<file path="config.mk">
export PLATFORM = asap7
export DESIGN_NAME = mem_subword_unit_flat
export DESIGN_NICKNAME = d
export VERILOG_FILES = /design/src/rtl/mem_subword_unit_if.sv /design/src/rtl/mem_subword_unit.sv /design/src/flat_wrapper.sv
export SDC_FILE = /design/constraint.sdc
export NUM_CORES = 1
export LEC_CHECK = 0
export BUFFER_PORTS_ARGS = -buffer_cell BUFx2_ASAP7_75t_R
export CAP_MARGIN = 5
export CORE_UTILIZATION = 55
export CORNER = WC
export CTS_CLUSTER_DIAMETER = 20
export DETAILED_ROUTE_END_ITERATION = 8
export PLACE_DENSITY = 0.82
export SETUP_SLACK_MARGIN = 10.0
export SLEW_MARGIN = 20
export SYNTH_ARGS = -nofsm -noshare
export SYNTH_HDL_FRONTEND = slang
export SYNTH_SLANG_ARGS = --single-unit
</file>
<file path="constraint.sdc">
# times in ps, capacitances in fF
create_clock -name clk -period 1130 [get_ports clk]
set_input_delay 56.5 -clock clk [delete_from_list [all_inputs] [get_ports clk]]
set_output_delay 56.5 -clock clk [all_outputs]
set_load 3 [all_outputs]
</file>
<file path="src/rtl/mem_subword_unit_if.sv">
// Core request/response and word-memory signals of the sub-word load/store unit.
// slave = the unit itself, master = the core plus memory that surround it.
interface mem_subword_unit_if;
  logic        req_valid;
  logic        req_ready;
  logic        req_we;
  logic [1:0]  req_size;
  logic        req_signed;
  logic [31:0] req_addr;
  logic [31:0] req_wdata;
  logic        rsp_valid;
  logic [31:0] rsp_rdata;
  logic        rsp_err;
  logic [29:0] mem_addr;
  logic        mem_re;
  logic        mem_we;
  logic [31:0] mem_wdata;
  logic [31:0] mem_rdata;

  modport slave (
    input  req_valid, req_we, req_size, req_signed, req_addr, req_wdata, mem_rdata,
    output req_ready, rsp_valid, rsp_rdata, rsp_err, mem_addr, mem_re, mem_we, mem_wdata
  );

  modport master (
    output req_valid, req_we, req_size, req_signed, req_addr, req_wdata, mem_rdata,
    input  req_ready, rsp_valid, rsp_rdata, rsp_err, mem_addr, mem_re, mem_we, mem_wdata
  );
endinterface

</file>
<file path="src/rtl/mem_subword_unit.sv">
// Byte/half/word load-store unit over a 1-cycle word memory; sub-word stores are read-modify-write.
// Response after 1 (error), 2 (word store), 3 (load) or 4 (sub-word store) cycles; req_ready only in IDLE.
module mem_subword_unit (
  input  logic                clk,
  input  logic                rst_n,
  mem_subword_unit_if.slave   bus
);
  typedef enum logic [2:0] {
    S_IDLE,
    S_RD_ISSUE,
    S_RD_WAIT,
    S_WRITE,
    S_RESP
  } state_t;

  state_t      r_state;
  state_t      w_next;
  logic        r_we;
  logic [1:0]  r_size;
  logic        r_signed;
  logic [31:0] r_addr;
  logic [31:0] r_wdata;
  logic [31:0] r_merged;
  logic [31:0] r_rsp_rdata;
  logic        r_rsp_err;

  logic        w_accept;
  logic        w_legal;
  logic [4:0]  w_bsh;
  logic [4:0]  w_hsh;
  logic [7:0]  w_byte;
  logic [15:0] w_half;
  logic [31:0] w_load;
  logic [31:0] w_merge;

  assign w_accept = bus.req_valid && (r_state == S_IDLE);

  always_comb begin
    w_legal = 1'b0;
    case (bus.req_size)
      2'b00:   w_legal = 1'b1;
      2'b01:   w_legal = ~bus.req_addr[0];
      2'b10:   w_legal = (bus.req_addr[1:0] == 2'b00);
      default: w_legal = 1'b0;
    endcase
  end

  always_comb begin
    w_next = r_state;
    case (r_state)
      S_IDLE: begin
        if (w_accept) begin
          if (!w_legal)                                 w_next = S_RESP;
          else if (bus.req_we && bus.req_size == 2'b10) w_next = S_WRITE;
          else                                          w_next = S_RD_ISSUE;
        end
      end
      S_RD_ISSUE: w_next = S_RD_WAIT;
      S_RD_WAIT:  w_next = r_we ? S_WRITE : S_RESP;
      S_WRITE:    w_next = S_RESP;
      S_RESP:     w_next = S_IDLE;
      default:    w_next = S_IDLE;
    endcase
  end

  always_ff @(posedge clk or negedge rst_n) begin
    if (!rst_n) r_state <= S_IDLE;
    else        r_state <= w_next;
  end

  // Lane selection from the latched address; byte shift = 8*addr[1:0], half shift = 16*addr[1].
  assign w_bsh  = {r_addr[1:0], 3'b000};
  assign w_hsh  = {r_addr[1], 4'b0000};
  assign w_byte = bus.mem_rdata[w_bsh +: 8];
  assign w_half = bus.mem_rdata[w_hsh +: 16];

  always_comb begin
    w_load = bus.mem_rdata;
    case (r_size)
      2'b00:   w_load = {{24{r_signed & w_byte[7]}}, w_byte};
      2'b01:   w_load = {{16{r_signed & w_half[15]}}, w_half};
      default: w_load = bus.mem_rdata;
    endcase
  end

  always_comb begin
    w_merge = bus.mem_rdata;
    if (r_size == 2'b00) w_merge[w_bsh +: 8]  = r_wdata[7:0];
    else                 w_merge[w_hsh +: 16] = r_wdata[15:0];
  end

  // Response registers only change on the edge entering RESP, so they hold between responses.
  always_ff @(posedge clk or negedge rst_n) begin
    if (!rst_n) begin
      r_we        <= 1'b0;
      r_size      <= 2'b00;
      r_signed    <= 1'b0;
      r_addr      <= 32'h0;
      r_wdata     <= 32'h0;
      r_merged    <= 32'h0;
      r_rsp_rdata <= 32'h0;
      r_rsp_err   <= 1'b0;
    end else begin
      if (w_accept) begin
        r_we     <= bus.req_we;
        r_size   <= bus.req_size;
        r_signed <= bus.req_signed;
        r_addr   <= bus.req_addr;
        r_wdata  <= bus.req_wdata;
        if (!w_legal) begin
          r_rsp_rdata <= 32'h0;
          r_rsp_err   <= 1'b1;
        end
      end
      if (r_state == S_RD_WAIT) begin
        if (r_we) begin
          r_merged <= w_merge;
        end else begin
          r_rsp_rdata <= w_load;
          r_rsp_err   <= 1'b0;
        end
      end
      if (r_state == S_WRITE) begin
        r_rsp_rdata <= 32'h0;
        r_rsp_err   <= 1'b0;
      end
    end
  end

  assign bus.req_ready = (r_state == S_IDLE);
  assign bus.rsp_valid = (r_state == S_RESP);
  assign bus.rsp_rdata = r_rsp_rdata;
  assign bus.rsp_err   = r_rsp_err;
  assign bus.mem_addr  = r_addr[31:2];
  assign bus.mem_re    = (r_state == S_RD_ISSUE);
  assign bus.mem_we    = (r_state == S_WRITE);
  assign bus.mem_wdata = (r_state != S_WRITE) ? 32'h0 :
                         (r_size == 2'b10)    ? r_wdata : r_merged;
endmodule

</file>
<file path="src/flat_wrapper.sv">
// flat-port wrapper written by rule: the top's interface ports become plain ports
module mem_subword_unit_flat 
  (clk, rst_n, bus_req_valid, bus_req_we, bus_req_size, bus_req_signed, bus_req_addr, bus_req_wdata, bus_mem_rdata, bus_req_ready, bus_rsp_valid, bus_rsp_rdata, bus_rsp_err, bus_mem_addr, bus_mem_re, bus_mem_we, bus_mem_wdata);
  mem_subword_unit_if bus_i ();
  input  logic clk;
  input  logic rst_n;
  input wire logic [$bits(bus_i.req_valid)-1:0] bus_req_valid;
  input wire logic [$bits(bus_i.req_we)-1:0] bus_req_we;
  input wire logic [$bits(bus_i.req_size)-1:0] bus_req_size;
  input wire logic [$bits(bus_i.req_signed)-1:0] bus_req_signed;
  input wire logic [$bits(bus_i.req_addr)-1:0] bus_req_addr;
  input wire logic [$bits(bus_i.req_wdata)-1:0] bus_req_wdata;
  input wire logic [$bits(bus_i.mem_rdata)-1:0] bus_mem_rdata;
  output wire logic [$bits(bus_i.req_ready)-1:0] bus_req_ready;
  output wire logic [$bits(bus_i.rsp_valid)-1:0] bus_rsp_valid;
  output wire logic [$bits(bus_i.rsp_rdata)-1:0] bus_rsp_rdata;
  output wire logic [$bits(bus_i.rsp_err)-1:0] bus_rsp_err;
  output wire logic [$bits(bus_i.mem_addr)-1:0] bus_mem_addr;
  output wire logic [$bits(bus_i.mem_re)-1:0] bus_mem_re;
  output wire logic [$bits(bus_i.mem_we)-1:0] bus_mem_we;
  output wire logic [$bits(bus_i.mem_wdata)-1:0] bus_mem_wdata;
  assign bus_i.req_valid = bus_req_valid;
  assign bus_i.req_we = bus_req_we;
  assign bus_i.req_size = bus_req_size;
  assign bus_i.req_signed = bus_req_signed;
  assign bus_i.req_addr = bus_req_addr;
  assign bus_i.req_wdata = bus_req_wdata;
  assign bus_i.mem_rdata = bus_mem_rdata;
  assign bus_req_ready = bus_i.req_ready;
  assign bus_rsp_valid = bus_i.rsp_valid;
  assign bus_rsp_rdata = bus_i.rsp_rdata;
  assign bus_rsp_err = bus_i.rsp_err;
  assign bus_mem_addr = bus_i.mem_addr;
  assign bus_mem_re = bus_i.mem_re;
  assign bus_mem_we = bus_i.mem_we;
  assign bus_mem_wdata = bus_i.mem_wdata;
  mem_subword_unit u_core (.clk(clk), .rst_n(rst_n), .bus(bus_i));
endmodule
</file>
After elaboration in Yosys (flattened, before gate mapping):

Cells that the tools add are included.

* bits in registers: 136
* latch bits: 0
* memory bits (writable): 0
* memory bits (read-only): 0
* bits of input ports: 103
* output and inout bits: 99
* logic and storage cells: 59
* memories: 0

* add/subtract/negate cells: 2
* multiply operators: 0
* div/mod/pow operators: 0
* order comparisons: 0
* eq/ne operators: 10
* shifts and indexed selects: 6
* muxes and demuxes: 22
* bitwise operators: 3
* reductions and logical operators: 7

Operator list (number)
* 2-to-1 mux 32 bit: 8
* bitwise mux 32 bit: 2
* one-hot mux 32 bit (2 select lines): 1
* variable shift 16 x 7 -> 32 bit, first input constant: 1
* variable shift 8 x 7 -> 32 bit, first input constant: 1
* variable part select 16 x 7 -> 32 bit: 1
* variable part select 32 x 6 -> 16 bit: 1
* variable part select 32 x 6 -> 8 bit: 1
* variable part select 8 x 7 -> 32 bit: 1
* negation 5 -> 7 bit: 2
* one-hot mux 3 bit (4 select lines): 1
* 2-to-1 mux 3 bit: 3
* == test 3 x 2 -> 1 bit, second input constant: 2
* zero test 2 bit: 3
* 2-to-1 mux 1 bit: 5
* == test 2 x 1 -> 1 bit, second input constant: 2
* == test 2 bit, second input constant: 2
* == test 3 x 1 -> 1 bit, second input constant: 1
* == test 3 bit, second input constant: 1
* zero test 3 bit: 1
* != test 3 x 2 -> 1 bit, second input constant: 1
* one-hot mux 1 bit (3 select lines): 1
* AND 1 bit: 2
* logical AND 1 bit: 2
* 4 further kinds: 4

Longest topological paths before layout:

Gate-level depths: netlist (run 1).

* word-level depth: 7
* gate-level depth with buffers: 8

Worst setup path after synthesis (run 1):

No wires, ideal clock.

* path kind: reg2out
* start: reg u_core.r_size[1]
* end: out bus_mem_wdata[23]
* arrival time: 390.4 ps
* slack: 683.1 ps
* cell stages (with the launch flop): 9
* buffers on the path: 4
* cell sequence: DFFASRHQNx1 > BUFx3 > INVx1 > AND2x2 > BUFx3 > BUFx2 > NAND2x1 > OA211x2 > BUFx2

* longest elaborated chain between the ends: 3

RTL lines
* from (decl): RTL line mem_subword_unit.sv:19 `logic [1:0] r_size;`
* from (signal assigned): RTL line mem_subword_unit.sv:106 `r_size <= bus.req_size;`
* == test 2 bit: RTL line mem_subword_unit.sv:138 `(r_size == 2'b10) ? r_wdata : r_merged;`
* 2-to-1 mux 32 bit: RTL line mem_subword_unit.sv:138
* 2-to-1 mux 32 bit: RTL line mem_subword_unit.sv:137 `assign bus.mem_wdata = (r_state != S_WRITE) ? 32'h0 :`
* to (decl): RTL line flat_wrapper.sv:21 `output wire logic [$bits(bus_i.mem_wdata)-1:0] bus_mem_wdata;`

No other way between the ends.

Final worst setup path (run 1):

* start: reg u_core.r_size[1]
* end: out bus_mem_wdata[26]

The elaborated chain is that of the path after synthesis.

==> results of run 1 <==
cell families (layout without fill, tap and decap cells):
group / count (synthesis) / after routing / share of synthesized area, %
simple gates: 175 / 175 / 14.0
compound gates: 254 / 254 / 26.0
buf+inv: 245 / 497 / 13.4
other cells: 1 / 136 / 0.0395
flops: 136 / 136 / 46.6
cells in the final DEF (no fill, tap or decap), types with 18 or more instances in the layout:
master / count
DFFASRHQNx1: 136
INVx1: 115
NOR2x1: 37
TIEHIx1: 136
AO21x1: 87
BUFx10: 21
AOI21x1: 18
AND3x1: 43
NAND2x1: 59
BUFx2: 346
OA211x2: 48
AO221x1: 34
cell type report:
cell class                 instances  area share, %
sequential                       136           36.6
clock buffer                      23           3.05
multi-input combinational        429           31.4
tie                              136           4.22
clock inverter                     9          0.538
timing repair buffer             349           18.4
tap                              104           2.15
inverter                         116           3.62
stage by stage:
stage          hold WS [ps]  instances
4_1_cts              0.0682       1294
3_5_place_dp           82.8       1131
2_1_floorplan          28.3        946
6_report               4.81       1302
5_1_grt              0.0235       1302
3_3_place_gp           82.2       1131
worst min-delay path: stages:
cell    delay (ps)
BUFx2           23
BUFx2           26
AND3x1          22
AO21x1          26
per-layer routing:
layer | GRT usage, % | share of wire, %
M7 | 0 | 0
M6 | 0 | 0
M5 | 3.79 | 4.0
M3 | 25.8 | 49
M4 | 5.42 | 16
M2 | 28.1 | 30
where the power goes:
group | switching [uW] | internal (uW)
Sequential | 40.4 | 184
Clock | 45.4 | 64.1
Combinational | 150 | 122
flip-flops by register name, indices dropped and copies added (netlist names):
signal	flops
u_core.r_size	2
u_core.r_wdata	32
u_core.bus.rsp_rdata	32
u_core.r_signed	1
u_core.r_addr	32
u_core.r_merged	32
u_core.r_we	1
u_core.bus.rsp_err	1
u_core.r_state	3
how the worst max path moves through the flow:
stage / from / to / slack (ps) / cells after the start
after CTS: u_core.r_size[1] / bus_mem_wdata[26] / 301 / 6
final: u_core.r_size[1] / bus_mem_wdata[26] / 322 / 8
after global placement: u_core.r_size[1] / bus_mem_wdata[27] / 449 / 6
after global routing: u_core.r_size[1] / bus_mem_wdata[26] / 297 / 8
after detailed placement: u_core.r_size[1] / bus_mem_wdata[26] / 434 / 6
after floorplan: u_core.r_size[1] / bus_mem_wdata[23] / 683 / 8
repair_timing:
action | in CTS | in global routing
setup endpoints to repair | 0 | 0
hold endpoints to repair | 184 | 6
setup buffers | 0 | 0
hold buffers | 131 | 6
==> run summary, run 1 <==
leading area contributor after synthesis - DFFASRHQNx1
register area - 51.6 sq um
M2 wire length - 845 um
max_cap viols - 0
Filler cells - 1002
Synth async-reset ratio - 100%
clk sinks - 136
synthesized area - 111 sq um
first-pass GRT wire length - 4260 um
static leakage - 1.41 uW
worst setup margin - 322 ps
nets - 1288
worst vdd ir - 1380 uV
RSZ-0062 raised after global routing - false
worst path cell trace - INVx1 -> AND2x2 -> BUFx10 -> BUFx10 -> BUFx2 -> NAND2x1 -> OA211x2 -> BUFx2
Fin. Hold Viols - 0
cell family with most CP delay - buffers and inverters
Yosys top cell area share - 46.6%
Die X - 16.2 um
final setup vio count - 0
cell area after layout - 141 sq um
DR DRC count - 0
hold wc startpoint - bus_req_addr[13]
Worst Max-Slew Pin Slew - 227 ps
routed via count - 9140
top cells by area, synth - DFFASRHQNx1 47%, BUFx2 7.7%, AO21x1 6.9%
Yosys cell types - 29
core area - 199 sq um
hold path depth - 4
Mapped Cells - 811
Worst-path clk slew - 23 ps
Bufs and invs on worst path - 5
largest net degree at the start of global routing - 69
Iter 0 DRT Violations - 364
Period Utilization, post-route - 71.5%
synth warn - 1
routability congestion estimate - 0.601
share of cells above drive strength 1 - 40.7%
worst skew pair latency - 124 ps
TritonCTS clock tree - built
run status - finished clean
Antenna Cells - 0
Max H-tree Level - 4
Post-Place Worst Slack - 434 ps
Slowest-stage cell, CP - DFFASRHQNx1
Post-Route WL - 2800 um
routed len/inst - 2.15 um
Worst R2R End - u_core.bus.rsp_rdata[10]
most frequent cell after synthesis - DFFASRHQNx1
ys flop type - DFFASRHQNx1
Initial Util - 55.7%
CTS max path bufs - 2
routed vias/inst - 7.02
power density cells - 4310 nW/um^2
skew final - 7.69 ps
Total Power - 607 uW
CP peak stage delay - 140 ps
die area - 262 sq um
DRT antenna net count - 0
flop and latch count out of synthesis - 136
vias in the first global route - 8280
grt total ovfl - 0
syn avg cell area - 0.137 sq um
max_slew headroom - 29.0%
clk root buf - BUFx4
flop2flop setup slack - 426 ps
Hold Crit Endpoint - u_core.r_addr[13]
M3 routed WL - 1380 um
GRT Util Overall - 12.8%
Layout area overhead - 27.2%
WP data required - 1074 ps
IO Pins - 202
critical-path maximum fanout - 27
drt pass-1 iters - 5
critical path class - reg -> out
CP Capture Type - output port
total CTS buffers - 17
R2R Path Start - u_core.r_state[2]
Worst setup SP type - flip-flop
r2r worst-path depth - 6
Arr. time, crit path - 752 ps
Die Span Y - 16.2 um
Site Rows - 52
routed wl M4 - 460 um
placed cell areas - 125 sq um
dpl hpwl - 1910 um
Seq/Total Area, Yosys - 46.6%
maximum clock rate - 1240 MHz
Slew Viols, Final - 0
crit path time final - 808 ps
Multi-input gate area - 44.3 sq um
top cells by count, synth - 136 x DFFASRHQNx1, 117 x BUFx2, 115 x INVx1
port bufs - 201
setup_tns - 0 ps
Hold WC Path Type - in -> reg
Final Core Density - 70.9%
Note: power is estimated with default switching activity, not from simulation.
==> run 2, diff against run 1 <==
Settings changed: CORE_UTILIZATION 55 to 50, PLACE_DENSITY 0.82 to 0.79.
Clock period 1130 ps to 700 ps, I/O delays scaled along.
==> run summary, run 2 (same netlist as run 1, synthesis figures left out) <==
run status - complete, but fails checks
failing checks - hold timing
Antenna Cells - 0 (unchanged)
Worst setup SP type - flip-flop
Sw Share - 37.7% (-1.2 points)
Worst Max-Slew Pin Slew - 251 ps (+23.4 ps)
setup_tns - 0 ps (unchanged)
Filler cells - 1058 (+5.6%)
R2R Path Start - u_core.r_addr[1]
cell area after layout - 148 sq um (+5.0%)
clk sinks - 136 (unchanged)
routed via count - 9573 (+4.7%)
max_slew headroom - 21.7% (-7.3 points)
flop2flop setup slack - 194 ps (-232 ps)
Arr. time, crit path - 601 ps (-150 ps)
Site Rows - 54 (+3.8%)
Layout area overhead - 33.6%
CP Capture Type - output port
Initial Util - 51.1% (-4.6 points)
Post-Route WL - 2940 um (+5.1%)
final setup vio count - 0 (unchanged)
Max H-tree Level - 4 (unchanged)
final hold slack - -0.754 ps (-5.57 ps)
CP peak stage delay - 108 ps (-31 ps)
TritonCTS clock tree - built
vias in the first global route - 8964 (+8.3%)
Bufs and invs on worst path - 3 (-2)
M2 wire length - 917 um (+8.5%)
crit path time final - 636 ps
RSZ-0062 raised after global routing - false
DRT antenna net count - 0 (unchanged)
skew final - 7.47 ps (-0.225 ps)
port bufs - 201 (unchanged)
Die X - 16.9 um (+4.3%)
Iter 0 DRT Violations - 345 (-5.2%)
M3 routed WL - 1470 um (+6.2%)
NetSw - 386 uW (+63%)
die area - 285 sq um (+8.7%)
IO Pins - 202 (unchanged)
part of the power in the clock network - 18.6% (+0.6 points)
critical path class - reg -> out
core area - 217 sq um (+9.0%)
maximum clock rate - 1570 MHz
setup bufs post-CTS - 0 (unchanged)
Worst R2R End - u_core.bus.rsp_rdata[22]
uppermost layer routed - M5
Hold WC Path Type - in -> async
static leakage - 1.51 uW (+7.0%)
grt total ovfl - 0 (unchanged)
DP Cell Count - 1141 (+0.88%)
part of the power in registers - 35.4% (-1.6 points)
Slowest-stage cell, CP - AND2x2
Fin. Hold Viols - 1 (+1)
routability congestion estimate - 0.595 (-0.96%)
CTS max path bufs - 2 (unchanged)
cell family with most CP delay - buffers and inverters
Slew Viols, Final - 0 (unchanged)
dpl hpwl - 1980 um (+3.6%)
r2r worst-path depth - 5 (-1)
worst skew pair latency - 123 ps (about the same)
nets - 1377 (+6.9%)
Post-Place Worst Slack - 201 ps (-232 ps)
Period Utilization, post-route - 90.9%
commonest cells after routing, fill and taps aside - 432 x BUFx2, 136 x DFFASRHQNx1, 136 x TIEHIx1
drt pass-1 iters - 4 (-1)
power density cells - 6910 nW/um^2 (+60%)
share of cells above drive strength 1 - 44.7% (+4.1 points)
worst vdd ir - 2580 uV (+86%)
total CTS buffers - 17 (unchanged)
most common cell after layout, fill and taps aside - BUFx2
Worst-path clk slew - 22 ps (about the same)
DR DRC count - 0 (unchanged)
cell-internal power - 635 uW (+72%)
routed wl M4 - 458 um (-0.43%)
routed vias/inst - 6.87 (-2.2%)
Die Span Y - 16.9 um (+4.3%)
largest net degree at the start of global routing - 91 (+32%)
placed cell areas - 126 sq um (+0.57%)
worst path cell trace - INVx1 -> AND2x2 -> BUFx3 -> NAND2x1 -> OA211x2 -> BUFx2
first-pass GRT wire length - 4580 um (+7.5%)
Comb pwr share - 46.0% (+1.0 points)
worst setup margin - 63.5 ps (-258 ps)
critical-path maximum fanout - 24 (-11%)
routed len/inst - 2.11 um (-1.8%)
WP data required - 665 ps (-408 ps)
max_cap viols - 0 (unchanged)
clk root buf - BUFx4
GRT Util Overall - 12.6% (-0.21 points)
Non-Filler Instances - 1394 (+7.1%)
## run 2: layout make-up
type | count | area [sq um] | share of cell area (%)
multi-input cells | 429 | 44.3 | 29.9
flip-flops and latches | 136 | 51.6 | 34.9
repair buffers | 438 | 32.4 | 21.9
tie cells | 136 | 5.95 | 4.02
well taps | 108 | 3.15 | 2.13
inverters | 116 | 5.10 | 3.45
clock buffers | 28 | 5.26 | 3.56
clock inverters | 3 | 0.248 | 0.168
## run 2: per-layer routing
layer,vias to the layer above,GRT usage [%]
M1,3485,-
M2,5082,27.8
M3,894,25.9
M4,112,4.73
M5,0,3.56
M6,0,0
M7,-,0
## run 2: worst reg2reg max path: cells and delay by family (launching register included)
family | cells | stage delay [ps]
AOI/OAI and AO/OA | 4 | 255
DFF | 1 | 146
buffers and inverters | 1 | 74
## run 2: timing repair
action | CTS | global route
hold buffers | 220 | 0
setup endpoints to repair | 0 | 0
hold endpoints to repair | 223 | 0
## run 2: worst max path at each step
| stage | from | end | slack (ps) | depth (start not counted) |
|---|---|---|---|---|
| after floorplan | u_core.r_addr[0] | u_core.r_merged[22] | 271 | 7 |
| final | u_core.r_size[1] | bus_mem_wdata[21] | 64 | 6 |
| after global routing | u_core.r_size[1] | bus_mem_wdata[21] | 43 | 6 |
| after global placement | u_core.r_size[1] | bus_mem_wdata[21] | 208 | 6 |
| after CTS | u_core.r_size[1] | bus_mem_wdata[21] | 65 | 6 |
| after detailed placement | u_core.r_size[1] | bus_mem_wdata[21] | 201 | 6 |
## run 2: power by group through the flow
stage / Combinational [uW] / Clock [uW] / Sequential (uW)
6_report: 470 / 190 / 362
5_1_grt: 492 / 197 / 367
4_1_cts: 463 / 191 / 361
3_5_place_dp: 424 / 0 / 365
3_3_place_gp: 420 / 0 / 364
2_1_floorplan: 377 / 0 / 349
## run 2: stage by stage
stage,util (%),power (uW)
global route,68.3,1060
detailed placement,58.2,789
CTS,68.2,1020
finish,68.3,1020
floorplan,-,726
global placement,58.2,784
==> run 3, diff against run 2 <==
Settings changed: CORE_UTILIZATION 50 to 39, PLACE_DENSITY 0.79 to default.
==> run summary, run 3 (same netlist as run 1, synthesis figures left out) <==
port bufs - 201 (unchanged)
CP peak stage delay - 140 ps (+32 ps)
static leakage - 1.49 uW (-0.86%)
gr busiest metal - M2
first-pass GRT wire length - 4560 um (-0.55%)
run status - finished clean
Slew Viols, Final - 0 (unchanged)
max_cap viols - 0 (unchanged)
Non-Filler Instances - 1411 (+1.2%)
Slowest-stage cell, CP - DFFASRHQNx1
dpl hpwl - 2080 um (+5.2%)
skew final - 8.12 ps (+0.649 ps)
routability congestion estimate - 0.570 (-4.3%)
grt M4 use - 3.66% (-1.1 points)
Die X - 18.9 um (+12%)
hold wc startpoint - bus_mem_rdata[3]
Max H-tree Level - 4 (unchanged)
Post-Route WL - 3010 um (+2.1%)
setup_tns - 0 ps (unchanged)
clk root buf - BUFx4
Fin. Hold Viols - 0 (-1)
routed len/inst - 2.13 um (+0.91%)
hold path depth - 5
final setup vio count - 0 (unchanged)
share of cells above drive strength 1 - 44.8% (about the same)
flop2flop setup slack - 199 ps (+5 ps)
vias in the first global route - 8433 (-5.9%)
DRT antenna net count - 0 (unchanged)
placed cell areas - 127 sq um (+0.47%)
routed vias/inst - 6.64 (-3.3%)
Worst-path clk slew - 23 ps (about the same)
Initial Util - 39.4% (-12 points)
setup bufs post-CTS - 0 (unchanged)
IO Pins - 202 (unchanged)
RSZ-0062 raised after global routing - false
critical-path maximum fanout - 25 (+4.2%)
worst skew pair latency - 124 ps (about the same)
Antenna Cells - 0 (unchanged)
Hold WC Path Type - in -> reg
cell area after layout - 148 sq um (about the same)
Iter 0 DRT Violations - 269 (-22%)
crit path time final - 617 ps (-19.5 ps)
R2R Path Start - u_core.r_size[0]
GRT Util Overall - 10.1% (-2.5 points)
r2r worst-path depth - 5 (unchanged)
routed via count - 9373 (-2.1%)
CTS max path bufs - 2 (unchanged)
most common cell after layout, fill and taps aside - BUFx2
grt total ovfl - 0 (unchanged)
critical path class - reg -> out
Total Power - 1010 uW (-1.3%)
cell mode on critical path - BUFx2
DR DRC count - 0 (unchanged)
worst path cell trace - INVx1 -> AND2x4 -> BUFx2 -> NAND2x1 -> OA211x2 -> BUFx2
maximum clock rate - 1620 MHz (+3.2%)
Worst Max-Slew Pin Slew - 216 ps (-35.1 ps)
M3 usage - 20.5% (-5.4 points)
CP Capture Type - output port
Die Span Y - 18.9 um (+12%)
Arr. time, crit path - 582 ps (-19 ps)
Layout area overhead - 33.6% (about the same)
power density cells - 6820 nW/um^2 (-1.3%)
core area - 281 sq um (+30%)
Hold Crit Endpoint - u_core.r_merged[3]
max_slew headroom - 32.6% (+11 points)
final hold slack - 4.45 ps (+5.20 ps)
nets - 1377 (unchanged)
total CTS buffers - 17 (unchanged)
DP Cell Count - 1158 (+1.5%)
die area - 355 sq um (+25%)
Worst R2R End - u_core.r_merged[22]
Period Utilization, post-route - 88.1% (-2.8 points)
WP data required - 665 ps (about the same)
Site Rows - 62 (+15%)
M2 Track Usage GR - 22.9% (-4.9 points)
drt pass-1 iters - 4 (unchanged)
commonest cells after routing, fill and taps aside - 432 x BUFx2, 136 x DFFASRHQNx1, 136 x TIEHIx1
TritonCTS clock tree - built
clk sinks - 136 (unchanged)
worst vdd ir - 2090 uV (-19%)
largest net degree at the start of global routing - 82 (-9.9%)
Worst setup SP type - flip-flop
[run 3: routing by layer]
metal	wire [um]	vias to the layer above
M7	0	-
M6	0	0
M3	1470	636
M4	318	106
M5	87	0
M2	1130	5145
M1	-	3486
[run 3: worst max-delay path: cells and delay by family, from the launching register on]
| kind | cells | cell delay, ps |
|---|---|---|
| AOI/OAI and AO/OA | 1 | 56 |
| buffers and inverters | 3 | 164 |
| DFF | 1 | 140 |
| and+or+nand+nor | 2 | 86 |
[run 3: report_power, final]
part	internal [uW]	switching, uW	total (uW)
Clock	103	74.4	178
Combinational	218	250	469
Sequential	297	65.9	363
Total	618	390	1010
[run 3: metrics by stage]
stage / setup WS (ps) / util (%)
2_1_floorplan: 271 / -
3_3_place_gp: 180 / 44.9
3_5_place_dp: 174 / 45.0
4_1_cts: 38.8 / 52.6
5_1_grt: 54.3 / 52.6
6_report: 83.0 / 52.6
[run 3: final cells by class]
class / instances / area (sq um)
Tie cell: 136 / 5.95
Clock inverter: 9 / 0.758
Fill cell: 1500 / 133
Clock buffer: 23 / 4.30
Inverter: 116 / 5.10
Sequential cell: 136 / 51.6
Timing Repair Buffer: 438 / 32.3
Tap cell: 124 / 3.62
Multi-Input combinational cell: 429 / 44.3
[run 3: how the worst max path moves through the flow]
stage                startpoint                  end  slack (ps)  cells past startpoint
2_1_floorplan  u_core.r_addr[0]  u_core.r_merged[22]         271                      7
3_3_place_gp   u_core.r_size[1]    bus_mem_wdata[17]         180                      6
3_5_place_dp   u_core.r_size[1]    bus_mem_wdata[17]         174                      6
4_1_cts        u_core.r_size[1]    bus_mem_wdata[17]          39                      6
5_1_grt        u_core.r_size[1]    bus_mem_wdata[22]          54                      6
6_report       u_core.r_size[1]    bus_mem_wdata[25]          83                      6
[run 3: what timing repair did]
item	4_1_cts	5_1_grt
setup endpoints to repair	0	3
hold buffers	220	1
hold endpoints to repair	214	1
